## src/rtl/serial_subtractor.sv

```systemverilog
// Bit-serial subtractor: difference = minuend - subtrahend - borrow_in,
// computed LSB-first through one full-subtractor cell and a borrow flop.
module serial_subtractor #(
    parameter int WIDTH = 8
) (
    input  logic             clock,
    input  logic             reset_n,
    input  logic             start_valid,
    output logic             start_ready,
    input  logic [WIDTH-1:0] minuend,
    input  logic [WIDTH-1:0] subtrahend,
    input  logic             borrow_in,
    output logic [WIDTH-1:0] difference,
    output logic             borrow_out,
    output logic             overflow,
    output logic             result_valid,
    input  logic             result_ready
);
    localparam int CNT_W = $clog2(WIDTH);
    localparam logic [CNT_W-1:0] LAST = CNT_W'(WIDTH - 1);

    typedef enum logic [1:0] {IDLE, RUN, DONE} state_t;

    state_t           state;
    logic [CNT_W-1:0] cnt;
    logic [WIDTH-1:0] a_sr, b_sr;
    logic             borrow_q;
    logic             a_bit, b_bit, d_bit, bout;

    // Full-subtractor cell on the current LSBs of the operand shift registers.
    always_comb begin
        a_bit = a_sr[0];
        b_bit = b_sr[0];
        d_bit = a_bit ^ b_bit ^ borrow_q;
        bout  = (~a_bit & b_bit) | (~(a_bit ^ b_bit) & borrow_q);
    end

    assign start_ready = (state == IDLE);

    always_ff @(posedge clock) begin
        if (!reset_n) begin
            state        <= IDLE;
            cnt          <= '0;
            borrow_q     <= 1'b0;
            a_sr         <= '0;
            b_sr         <= '0;
            difference   <= '0;
            borrow_out   <= 1'b0;
            overflow     <= 1'b0;
            result_valid <= 1'b0;
        end else begin
            case (state)
                IDLE: begin
                    if (start_valid) begin
                        a_sr     <= minuend;
                        b_sr     <= subtrahend;
                        borrow_q <= borrow_in;
                        cnt      <= '0;
                        state    <= RUN;
                    end
                end
                RUN: begin
                    a_sr       <= a_sr >> 1;
                    b_sr       <= b_sr >> 1;
                    difference <= {d_bit, difference[WIDTH-1:1]};
                    borrow_q   <= bout;
                    cnt        <= cnt + 1'b1;
                    if (cnt == LAST) begin
                        // Signed overflow: operand signs differ and result sign differs from minuend.
                        borrow_out   <= bout;
                        overflow     <= (a_bit != b_bit) & (d_bit != a_bit);
                        result_valid <= 1'b1;
                        state        <= DONE;
                    end
                end
                DONE: begin
                    if (result_ready) begin
                        result_valid <= 1'b0;
                        state        <= IDLE;
                    end
                end
                default: state <= IDLE;
            endcase
        end
    end
endmodule

```

## config.mk

```make
export PLATFORM = asap7
export DESIGN_NAME = serial_subtractor
export DESIGN_NICKNAME = d
export VERILOG_FILES = /design/src/rtl/serial_subtractor.sv
export SDC_FILE = /design/constraint.sdc
export NUM_CORES = 1
export LEC_CHECK = 0
export BUFFER_PORTS_ARGS = -buffer_cell BUFx3_ASAP7_75t_R
export CORE_UTILIZATION = 40
export CORNER = BC
export DETAILED_ROUTE_END_ITERATION = 12
export PLACE_DENSITY = 0.58
export SLEW_MARGIN = 20
export SYNTH_ARGS = -nofsm -noshare
export SYNTH_HDL_FRONTEND = slang
export SYNTH_SLANG_ARGS = --single-unit
```

## constraint.sdc

```tcl
# times in ps, capacitances in fF
create_clock -name clock -period 340 [get_ports clock]
set_clock_uncertainty 5 [all_clocks]
set_input_delay 0 -clock clock [delete_from_list [all_inputs] [get_ports clock]]
set_output_delay 0 -clock clock [all_outputs]
set_load 0.5 [all_outputs]
```

# Word-level counts from Yosys, hierarchy flattened
# Index checks and enable logic that the tools add are counted.
# W data, S select, Z words.
[totals]
word_cells = 48
regBits = 33
output_inout_bits = 12
[op_classes]
reduce_logical = 7
muxes = 15
eq_ne = 8
n_bitwise = 8
n_addsub = 1
[ops]
columns = ["operator", "count"]
rows = [
  ["$pmux W8 S2", 2],
  ["$mux W8", 2],
  ["$mux W2", 3],
  ["$ne A2 B2 Y1 const B", 3],
  ["$pmux W2 S3", 1],
  ["$pmux W3 S2", 1],
  ["$reduce_and A3 Y1", 2],
  ["$pmux W1 S2", 2],
  ["$reduce_and A2 Y1", 2],
  ["$reduce_bool A2 Y1", 2],
  ["$add A3 B1 Y3 const B", 1],
  ["$and A1 B1 Y1", 3],
  ["$eq A3 B3 Y1 const B", 1],
  ["$mux W1", 3],
  ["$mux W3", 1],
  ["$eq A2 B1 Y1 const B", 1],
  ["$eq A2 B2 Y1 const B", 1],
  ["$logic_not A2 Y1", 1],
  ["$ne A1 B1 Y1", 2],
  ["$not A1 Y1", 2],
  ["$xor A1 B1 Y1", 2],
  ["$or A1 B1 Y1", 1],
]

# Depth between registers and ports, before layout
# Gate-level depths: netlist of the first run.
[depth]
ltp_word = 5
depth_mapped = 6
mapped_depth_nobuf = 4

# Least setup slack after synthesis of the first run
# Ideal clock, no wire load.
[synth_timing]
kind = "flip-flop to flip-flop"
from = "register state[0]"
to = "register a_sr[0]"
stages_incl_launch_ff = 7
slack_ps = 176.4
required_time_ps = 320.0
setup_ps = 15.0
path_buffers = 2
t_arrival_ps = 143.6
cell_sequence = "DFFHQNx1 INVx3 OA21x2 BUFx6f BUFx12f OA21x2 OA21x2"
[synth_between]
elab_chain_len = 3
word_cells_on_any_way = 6
cone_classes = "eq/ne (2); mux (1); reduce/logical (3)"
[synth_lines]
columns = ["element", "line_no", "rtl"]
rows = [
  ["from (decl)", "24", "state_t state;"],
  ["from (signal assigned)", "42", "state <= IDLE;"],
  ["from (signal assigned)", "59", "state <= RUN;"],
  ["from (signal assigned)", "73", "state <= DONE;"],
  ["$eq A2 B1 Y1 or $logic_not A2 Y1 (tied branches)", "52", "case (state)"],
  ["$reduce_bool A2 Y1 (no source line) or $ne A2 B2 Y1 (tied branches)", "--", ""],
  ["$reduce_and A2 Y1 (no source line)", "--", ""],
  ["to (signal assigned)", "55", "a_sr <= minuend;"],
  ["to (signal assigned)", "63", "a_sr <= a_sr >> 1;"],
  ["to (decl)", "26", "logic [WIDTH-1:0] a_sr, b_sr;"],
]
# Parallel ways exist; a longest one is shown, timed or not.
# A chain may end at the register's enable or synchronous reset.

# Final worst setup path of the first run
[layout_timing]
from = "register state[0]"
to = "register b_sr[7]"
[layout_between]
elab_chain_len = 3
word_cells_on_any_way = 6
cone_classes = "eq/ne (2); mux (1); reduce/logical (3)"
[layout_lines]
columns = ["element", "line_no", "rtl"]
rows = [
  ["$eq A2 B1 Y1 or $logic_not A2 Y1 (tied branches)", "52", ""],
  ["$reduce_bool A2 Y1 (no source line) or $ne A2 B2 Y1 (tied branches)", "--", ""],
  ["$reduce_and A2 Y1 (no source line)", "--", ""],
  ["to (signal assigned)", "56", "b_sr <= subtrahend;"],
  ["to (signal assigned)", "64", "b_sr <= b_sr >> 1;"],
  ["to (decl)", "26", ""],
]
# Parallel ways exist; a longest one is shown, timed or not.

==> run metrics, run 1 <==
endpoints failing setup 0; Sw Share between 20% and 30%; worst vdd ir 2.62 mV; outcome finished clean; Hold Path Depth 3; Setup crit start kind flop; Die Width around 9.6 um; Synth Flop Type DFFHQNx1; clock sinks 33; Yosys top cell area share about two fifths; Slew HR around 60%; total negative slack 0 ps; Num CTS Buffers 5; hold path start reset_n; worst reg2reg startpoint state[0]; Area growth, synth to finish 33.0%; clk root buf BUFx2; CP Class reg -> reg; 1st-iter DRT viols approximately 50; dpl ws around 120 ps; leak pwr about 19 nW; Worst-Margin Slew around 130 ps; crit share post-route about two thirds; Seq/Total Area, Yosys approximately two fifths; Synth Instances 188; Synth area leaders DFFHQNx1 41%, OA21x2 14%, AO21x1 7.5%; largest area contributor in the netlist DFFHQNx1; post-layout min period about 230 ps; Die Y slightly below 10 um; num ports 33; Yosys reg bits 33; PwrDens ~11000 nW/um2; Reg power frac a little under half; via/cell ratio approximately 6; Global Route Usage Sum roughly 6.3%; GR Overflow Total 0; Synth Net Count 210; starting density of the core 40.6%; core area 57.6 um2; die area ~93 um2; depth of the CTS H-tree 2; Routed WL between 400 and 500 um; CP arrival about 260 ps; Clock Path Buffers 2; Post-CTS Hold Buffers 53; Ant. Diodes 0; global-route wire length before repair about 750 um; Commonest cells post-synth 33 x DFFHQNx1, 33 x OA21x2, 31 x INVx1, 20 x AO21x1, 17 x AND3x1; Cell Count, Final, Fillers Out 325; Worst Path Max Fanout 25; Resized cells post-CTS 0; yosys warns 1; part of the power in combinational logic approximately a quarter; crit path from state[0]; via count ~1900; Final Hold Vio Count 0; latest clock arrival within the worst-skew pair between 30 and 40 ps; per-cell routed wire length ~1.3 um; RSZ-0062 raised after global routing no; CP Capture Type flop; Internal ~250 uW; Mapped Area between 20 and 25 um2; IO Port Bufs 32; Psw roughly 92 uW; Worst EP required approximately 370 ps; First-pass DRT Iterations 4; TritonCTS clock tree built; # DRC 0; worst min path class in -> reg; Max Slew Vio Count 0; Tot Pwr between 300 and 400 uW; largest net degree at the start of global routing 34; unique cell type count in the Yosys netlist 23; Max Cap Viol 0; fin nets between 200 and 300; Final WS setup between 100 and 150 ps; RD Place Congestion 0.504; clock transition at the registers of the reported paths around 24 ps; Clk pwr share between 20% and 30%; R2R depth 6; placed cell count 264; row count 28; f_max approximately 4300 MHz; asr flop ratio synth 0%; post-CTS setup buffers 0; ANT nets after route 0; vias in the first global route ~1900; mean post-synth cell area roughly 0.12 um2; hpwl dp between 200 and 300 um; Post-Route Utilization between 50% and 60%; share of cells above drive strength 1 54.6%
[kinds of logic (layout without fill, tap and decap cells)]
logic type                 count (synthesis)  after routing  synth area share, %
AOI/OAI and AO/OA                         72             72                 31.4
buffers and inverters                     45            126                 12.2
and+or+nand+nor                           37             37                 14.3
DFF                                       33             33                 41.2
adders and majority gates                  1              1                0.874
[placed cells by master (no fill, tap or decap), drive strengths merged, types with 2 or more instances in the layout]
| cell | count |
|---|---|
| OAI21 | 3 |
| AO21 | 20 |
| BUF | 92 |
| AO32 | 2 |
| DFFHQN | 33 |
| OA21 | 33 |
| OA211 | 13 |
| AND3 | 17 |
| OR3 | 6 |
| INV | 34 |
| AND2 | 6 |
| NAND2 | 4 |
[state kept, by name, indices dropped and copies added (netlist names)]
signal        count
a_sr              8
b_sr              8
borrow_out        1
borrow_q          1
cnt               3
difference        8
overflow          1
result_valid      1
state             2
[layer usage]
metal	routed length (um)	GRT usage [%]	up-vias	share of wire, %
M4	35	2.59	28	8.1
M2	166	12.7	991	38
M3	214	13.0	95	49
M1	-	-	793	-
M5	17	2.18	0	3.9
M6	0	0	0	0
M7	0	0	-	0
[path summary, 6_finish.rpt]
kind	end	slack [ps]
worst max-delay path	b_sr[7]	110
worst max register to register	b_sr[7]	110
worst min-delay path	result_valid	0.3
worst min register to register	borrow_out	47
[final cells by class]
cell class	count	area, um2
clock buffers	6	0.598
clock inverters	2	0.146
fillers	327	26.5
inverters	32	1.43
multi-input cells	110	10.9
flip-flops and latches	33	9.62
well taps	56	1.63
repair buffers	86	6.75
[power by group through the flow]
stage / logic (mW) / registers, mW / clock network [mW]
floorplan: 0.0549 / 0.168 / 0
global placement: 0.0658 / 0.168 / 0
detailed placement: 0.0660 / 0.168 / 0
CTS: 0.0806 / 0.163 / 0.0979
global route: 0.0840 / 0.163 / 0.102
finish: 0.0805 / 0.163 / 0.0974
[critical path, cell delays in order (launching register included)]
cell and delay, ps:
DFFHQNx1 58, INVx3 28, OAI21x1 55, AO32x1 31
BUFx2 14, AND2x2 13, BUFx2 12
[per-stage QoR]
stage	area [um2]	hold WS (ps)
global route	31.1	2.79
CTS	31.1	1.21
floorplan	23.4	5.60
finish	31.1	0.277
global placement	26.4	23.6
detailed placement	26.4	24.1
(Power assumes the default switching activity.)
==> run 2, diff against run 1 <==
--- a/config.mk
+++ b/config.mk
@@ -5,11 +5,12 @@
 export SDC_FILE = /design/constraint.sdc
 export NUM_CORES = 1
 export LEC_CHECK = 0
+export ABC_AREA = 1
 export BUFFER_PORTS_ARGS = -buffer_cell BUFx3_ASAP7_75t_R
 export CORE_UTILIZATION = 40
 export CORNER = BC
 export DETAILED_ROUTE_END_ITERATION = 12
-export PLACE_DENSITY = 0.58
+export PLACE_DENSITY = 0.6
 export SLEW_MARGIN = 20
 export SYNTH_ARGS = -nofsm -noshare
 export SYNTH_HDL_FRONTEND = slang
==> constraint.sdc (replaced) <==
# times in ps, capacitances in fF
create_clock -name clock -period 206 [get_ports clock]
set_clock_uncertainty 5 [all_clocks]
set_input_delay 0 -clock clock [delete_from_list [all_inputs] [get_ports clock]]
set_output_delay 0 -clock clock [all_outputs]
set_load 0.5 [all_outputs]
==> run 2 against run 1 <==
  * Register-to-register slack lost 80 ps
  * Critical path depth shrank 1
  * Cell area rose by 6.2%
  * Largest power group unchanged
  * Highest routed layer unchanged
==> run metrics, run 2 <==
outcome finished clean (unchanged); share of cells above drive strength 1 49.3% (was 54.6%); yosys warns 1 (unchanged); latest clock arrival within the worst-skew pair 38 ps (was 40 ps); largest area contributor in the netlist DFFHQNx1 (unchanged); crit path from state[0] (unchanged); row count 29 (was 28); leak pwr 19.3 nW (was 19.0 nW); Synth Net Count 222 (was 210); CP arrival 201 ps (was 257 ps); commonest non-fill, non-tap cells in the layout 49 x BUFx2, 40 x NOR2x1, 37 x BUFx3, 36 x OA21x2, 33 x DFFHQNx1 (was 58 x BUFx2, 33 x OA21x2, 33 x DFFHQNx1, 33 x BUFx3, 31 x INVx1); placed instance area 28.9 um2 (was 26.4 um2); clock transition at the registers of the reported paths 25 ps (was 24 ps); worst reg2reg startpoint state[0] (unchanged); CP Capture Type flop (unchanged); WP depth 5 (was 6); Worst EP required 231 ps (was 367 ps); 1st-iter DRT viols 43 (was 51); Commonest cells post-synth 40 x NOR2x1, 36 x OA21x2, 33 x DFFHQNx1, 20 x AOI21x1, 19 x INVx1 (was 33 x DFFHQNx1, 33 x OA21x2, 31 x INVx1, 20 x AO21x1, 17 x AND3x1); Mapped Area 25.2 um2 (was 23.4 um2); Clock Path Buffers 2 (unchanged); Setup crit start kind flop (unchanged); Yosys reg bits 33 (unchanged); clk root buf BUFx2 (unchanged); Internal 434 uW (was 249 uW); Layout fillers 346 (was 327); Routed WL 463 um (was 434 um); Ant. Diodes 0 (unchanged); CP Class reg -> reg (unchanged); via count 1859 (was 1907); Reg power frac 46.1% (was 47.8%); Resized cells post-CTS 0 (unchanged); asr flop ratio synth 0% (unchanged); core area 61.7 um2 (was 57.6 um2); Synth Flop Type DFFHQNx1 (unchanged); R2R depth 5 (was 6); die area 98.9 um2 (was 92.9 um2); Area growth, synth to finish 30.6% (was 33.0%); register area 9.62 um2 (unchanged); # DRC 0 (unchanged); Synth area leaders DFFHQNx1 38%, OA21x2 15%, NOR2x1 14% (was DFFHQNx1 41%, OA21x2 14%, AO21x1 7.5%); Global Route Usage Sum 6.20% (was 6.26%); mean post-synth cell area 0.126 um2 (was 0.124 um2); Synth Instances 200 (was 188); hold path start subtrahend[1] (was reset_n); Worst-Margin Slew 90.5 ps (was 128 ps); Buf+Inv Stages, Crit Path 2 (was 3); Die Y 9.94 um (was 9.64 um); ANT nets after route 0 (unchanged); f_max 5680 MHz (was 4340 MHz); Post-Route Utilization 53.4% (was 54.0%); worst min path class in -> reg (unchanged); endpoints failing setup 0 (unchanged); Worst Setup EP a_sr[7] (was b_sr[7]); Num CTS Buffers 5 (unchanged); IO Port Bufs 32 (unchanged); via/cell ratio 5.53 (was 5.87); largest net degree at the start of global routing 26 (was 34); Sw Share 28.0% (was 27.0%); part of the power in combinational logic 25.0% (was 23.6%); per-cell routed wire length 1.38 um (was 1.34 um); starting density of the core 40.9% (was 40.6%); unique cell type count in the Yosys netlist 23 (unchanged); crit share post-route 85.5% (was 67.7%); global-route wire length before repair 777 um (was 746 um); Slew HR 71.7% (was 60.0%); Yosys top cell area share 38.1% (was 41.2%); fin nets 299 (was 290); CP max-delay cell DFFHQNx1 (unchanged); Largest regs a_sr x8, b_sr x8, difference x8 (unchanged); max incr delay on CP 59 ps (was 58 ps); Max Cap Viol 0 (unchanged); Seq/Total Area, Yosys 38.1% (was 41.2%); Max Slew Vio Count 0 (unchanged); kind of cell adding the most delay to the critical path flip-flops (was compound AO/OA/AOI/OAI gates); RD Place Congestion 0.506 (was 0.504); First-pass DRT Iterations 2 (was 4); post-layout min period 176 ps (was 230 ps); Reg2Reg Setup Slack 30 ps (was 110 ps); vias in the first global route 1807 (was 1876); depth of the CTS H-tree 2 (unchanged); Die Width 9.94 um (was 9.64 um); Clk pwr share 28.9% (was 28.6%); GR Overflow Total 0 (unchanged); Final Hold Vio Count 0 (unchanged); clock sinks 33 (unchanged); crit path cell chain INVx4 > OAI21x1 > INVx5 > OR2x2 > AOI21x1 (was INVx3 > OAI21x1 > AO32x1 > BUFx2 > AND2x2 > BUFx2); design area 33.0 um2 (was 31.1 um2); worst reg2reg endpoint a_sr[7] (was b_sr[7]); total negative slack 0 ps (unchanged); top-count cell post-synth NOR2x1; Psw 169 uW (was 92.0 uW); worst vdd ir 4.46 mV (was 2.62 mV); post-CTS setup buffers 0 (unchanged); PwrDens 18300 nW/um2 (was 11000 nW/um2); commonest non-fill, non-tap cell in the layout BUFx2 (unchanged); footprint of the multi-input gates 13.2 um2 (was 10.9 um2); TritonCTS clock tree built (unchanged); Worst Path Max Fanout 18 (was 25); RSZ-0062 raised after global routing no (unchanged); hpwl dp 309 um (was 283 um); num ports 33 (unchanged)
run 2: cell types whose count changed after synthesis, sizes merged, moves of 4 or more:
| cell | previous run | this run |
|---|---|---|
| AND3 | 17 | 2 |
| AO21 | 20 | 16 |
| AOI21 | 1 | 20 |
| INV | 32 | 23 |
| NOR2 | 1 | 40 |
| OA211 | 13 | 0 |
| OR3 | 6 | 0 |
run 2: kinds of logic after synthesis:
kind of cell    count (synthesis)  synth area share, %
fa+ha+maj                       1                0.809
compound gates                 75                 30.7
flops                          33                 38.1
xor+xnor                        2                 1.27
buf+inv                        34                 9.47
simple gates                   55                 19.6
run 2: layer usage:
metal | global-route usage [%] | up-vias | share of wire, % | wire length [um]
M7 | 0 | - | 0 | 0
M6 | 0 | 0 | 0 | 0
M5 | 2.20 | 0 | 4.3 | 20
M4 | 2.36 | 27 | 6.3 | 29
M3 | 11.7 | 67 | 46 | 213
M2 | 14.1 | 970 | 43 | 200
M1 | - | 795 | - | -
run 2: timing repair:
action	4_1_cts	5_1_grt
setup endpoints to repair	0	0
hold buffers	44	0
hold endpoints to repair	32	0
run 2: worst min-delay path by stage:
stage,depth (start not counted),slack [ps],endpoint
2_1_floorplan,2,0.2,a_sr[7]
3_3_place_gp,3,13,b_sr[7]
3_5_place_dp,3,12,b_sr[7]
4_1_cts,6,1,b_sr[1]
5_1_grt,6,2,b_sr[1]
6_report,6,3,b_sr[1]
run 2: power groups by stage:
stage          logic, mW  clock network [mW]  registers (mW)
2_1_floorplan      0.113                   0           0.284
3_3_place_gp       0.133                   0           0.287
3_5_place_dp       0.133                   0           0.287
4_1_cts            0.152               0.177           0.277
5_1_grt            0.158               0.183           0.279
6_report           0.151               0.174           0.277
run 2: final cells by class:
type | instances | area share (%)
Inverter | 23 | 3.49
Tap cell | 58 | 5.13
Timing Repair Buffer | 81 | 19.5
Multi-Input combinational cell | 133 | 40.1
Clock buffer | 8 | 2.52
Sequential cell | 33 | 29.2
run 2: worst reg2reg max path, stage by stage, from the launching register on:
cell and delay, ps:
DFFHQNx1 59, INVx4 10, OAI21x1 30, INVx5 29, OR2x2 27, AOI21x1 9
run 2: per-stage QoR:
step | cells | hold slack (ps) | total power [mW] | worst slack (ps)
floorplan | 200 | 0.152 | 0.397 | 44.2
global placement | 284 | 12.8 | 0.420 | 28.1
detailed placement | 284 | 12.5 | 0.420 | 27.4
CTS | 336 | 1.42 | 0.606 | 29.1
global route | 336 | 1.67 | 0.621 | 21.1
finish | 336 | 2.60 | 0.602 | 29.9
==> run 3, diff against run 2 <==
==> constraint.sdc (replaced) <==
# times in ps, capacitances in fF
create_clock -name clock -period 206 [get_ports clock]
set_clock_uncertainty 5 [all_clocks]
set_input_delay 41.2 -clock clock [delete_from_list [all_inputs] [get_ports clock]]
set_output_delay 41.2 -clock clock [all_outputs]
set_load 0.5 [all_outputs]
==> run 3 against run 2 <==
  * Die area is the same
  * Global-route usage shrank 0.44 points
  * Worst setup slack lost 22 ps
  * Fmax shrank 11%
  * First-iteration DRC count shrank 44%
  * Cell area shrank 9.5%
  * Utilization shrank 5.1 points
  * Sequential cell count is the same
  * Power shrank 0.61%
  * Largest cell class unchanged
  * Via count shrank 12%
  * Combinational power shrank 12%
==> run metrics, run 3 (same netlist as run 2, synthesis figures left out) <==
GR Overflow Total 0 (unchanged); M4 usage 2.61% (was 2.36%); Cell Count, Final, Fillers Out 292 (was 336); M2 wire length 203 um (was 200 um); GR peak layer M2 (unchanged); Layout fillers 336 (was 346); Hold Path Sink b_sr[7] (was b_sr[1]); crit path cell chain BUFx3 > AND2x2 > BUFx3 (was INVx4 > OAI21x1 > INVx5 > OR2x2 > AOI21x1); design area 29.8 um2 (was 33.0 um2); Buf+Inv Stages, Crit Path 2 (unchanged); Hold Slack 12.1 ps (was 2.60 ps); vias in the first global route 1607 (was 1807); latest clock arrival within the worst-skew pair 37 ps (was 38 ps); Clock Path Buffers 2 (unchanged); Num CTS Buffers 5 (unchanged); placed instance area 28.9 um2 (unchanged); Die Width 9.94 um (unchanged); Max Cap Viol 0 (unchanged); clock transition at the registers of the reported paths 22 ps (was 25 ps); CP Capture Type output port (was flop); global-route wire length before repair 714 um (was 777 um); dpl ws 27.0 ps (was 27.4 ps); ANT nets after route 0 (unchanged); outcome finished clean (unchanged); worst reg2reg endpoint a_sr[0] (was a_sr[7]); Final Hold Vio Count 0 (unchanged); post-layout min period 198 ps (was 176 ps); f_max 5050 MHz (was 5680 MHz); Reg2Reg Setup Slack 30 ps (about the same); Global Route Usage Sum 5.76% (was 6.20%); 1st-iter DRT viols 24 (was 43); clock sinks 33 (unchanged); CP max-delay cell DFFHQNx1 (unchanged); row count 29 (unchanged); M4 WL 31 um (was 29 um); Post-CTS Hold Buffers 0 (was 44); crit share post-route 96.1% (was 85.5%); total negative slack 0 ps (unchanged); crit path from state[0] (unchanged); Area growth, synth to finish 18.2% (was 30.6%); Worst Path Max Fanout 17 (was 18); kind of cell adding the most delay to the critical path flip-flops (unchanged); Routed WL 443 um (was 463 um); Worst-Margin Slew 90.7 ps (was 90.5 ps); depth of the CTS H-tree 2 (unchanged); Ant. Diodes 0 (unchanged); Worst EP required 160 ps (was 231 ps); hold path start subtrahend[7] (was subtrahend[1]); TritonCTS clock tree built (unchanged); Die Y 9.94 um (unchanged); Max Slew Vio Count 0 (unchanged); core area 61.7 um2 (unchanged); most used cell along the critical path BUFx3; IO Port Bufs 32 (unchanged); leak pwr 17.4 nW (was 19.3 nW); post-CTS setup buffers 0 (unchanged); worst min path class in -> reg (unchanged); Resized cells post-CTS 0 (unchanged); commonest non-fill, non-tap cells in the layout 40 x NOR2x1, 37 x BUFx3, 36 x OA21x2, 33 x DFFHQNx1, 20 x AOI21x1 (was 49 x BUFx2, 40 x NOR2x1, 37 x BUFx3, 36 x OA21x2, 33 x DFFHQNx1); CP Class reg -> out (was reg -> reg); PwrDens 20100 nW/um2 (was 18300 nW/um2); fin nets 255 (was 299); RSZ-0062 raised after global routing no (unchanged); die area 98.9 um2 (unchanged); share of cells above drive strength 1 39.7% (was 49.3%); R2R depth 6 (was 5); per-cell routed wire length 1.52 um (was 1.38 um); Largest regs a_sr x8, b_sr x8, difference x8 (unchanged); clk root buf BUFx2 (unchanged); GR Util M3 10.0% (was 11.7%); worst reg2reg startpoint state[1] (was state[0]); RD Place Congestion 0.502 (was 0.506); Setup crit start kind flop (unchanged); placed cell count 284 (unchanged); commonest non-fill, non-tap cell in the layout NOR2x1 (was BUFx2); First-pass DRT Iterations 2 (unchanged); via count 1638 (was 1859); CP arrival 152 ps (was 201 ps); Post-Route Utilization 48.3% (was 53.4%); via/cell ratio 5.61 (was 5.53); starting density of the core 40.9% (unchanged); largest net degree at the start of global routing 26 (unchanged); Hold Path Depth 3 (was 6); num ports 33 (unchanged); Slew HR 71.7% (about the same); max incr delay on CP 51 ps (was 59 ps); # DRC 0 (unchanged); worst vdd ir 4.07 mV (was 4.46 mV); M3 Wirelength 188 um (was 213 um); Tot Pwr 599 uW (was 602 uW); GR Layer Usage M2 13.4% (was 14.1%); endpoints failing setup 0 (unchanged); Final WS setup 7.93 ps (was 29.9 ps); hpwl dp 316 um (was 309 um)
-- run 3: cell types whose count changed in the layout (fill, tap and decap cells not counted), sizes merged --
cell  delta
BUF     -44
-- run 3: worst max-delay path by stage --
stage / depth (start not counted) / slack (ps) / to
2_1_floorplan: 6 / 44 / state[0]
3_3_place_gp: 6 / 30 / a_sr[0]
3_5_place_dp: 6 / 27 / a_sr[0]
4_1_cts: 3 / 6 / start_ready
5_1_grt: 3 / 3 / start_ready
6_report: 3 / 8 / start_ready
-- run 3: area by class of cell --
class | count | area (um2) | area share (%)
clock buffer | 8 | 0.904 | 3.03
inverter | 23 | 1.15 | 3.86
multi-input combinational | 133 | 13.2 | 44.3
sequential | 33 | 9.62 | 32.3
tap | 58 | 1.69 | 5.67
timing repair buffer | 37 | 3.24 | 10.9
-- run 3: routing by layer --
| layer | up-vias | part of all wire (%) |
|---|---|---|
| M6 | 0 | 0 |
| M3 | 58 | 42 |
| M4 | 28 | 7.0 |
| M2 | 845 | 46 |
| M5 | 0 | 4.3 |
| M7 | - | 0 |
| M1 | 707 | - |
-- run 3: worst reg2reg max path, stage delays in order (launching register included) --
cell	delay, ps
DFFHQNx1	47
INVx3	19
NOR2x1	16
INVx2	39
NOR2x1	22
NOR2x1	12
AOI21x1	10
-- run 3: power by group --
group	switching, mW	internal, mW
logic	0.0651	0.0678
clock network	0.0848	0.104
registers	0.0130	0.264
total	0.163	0.436
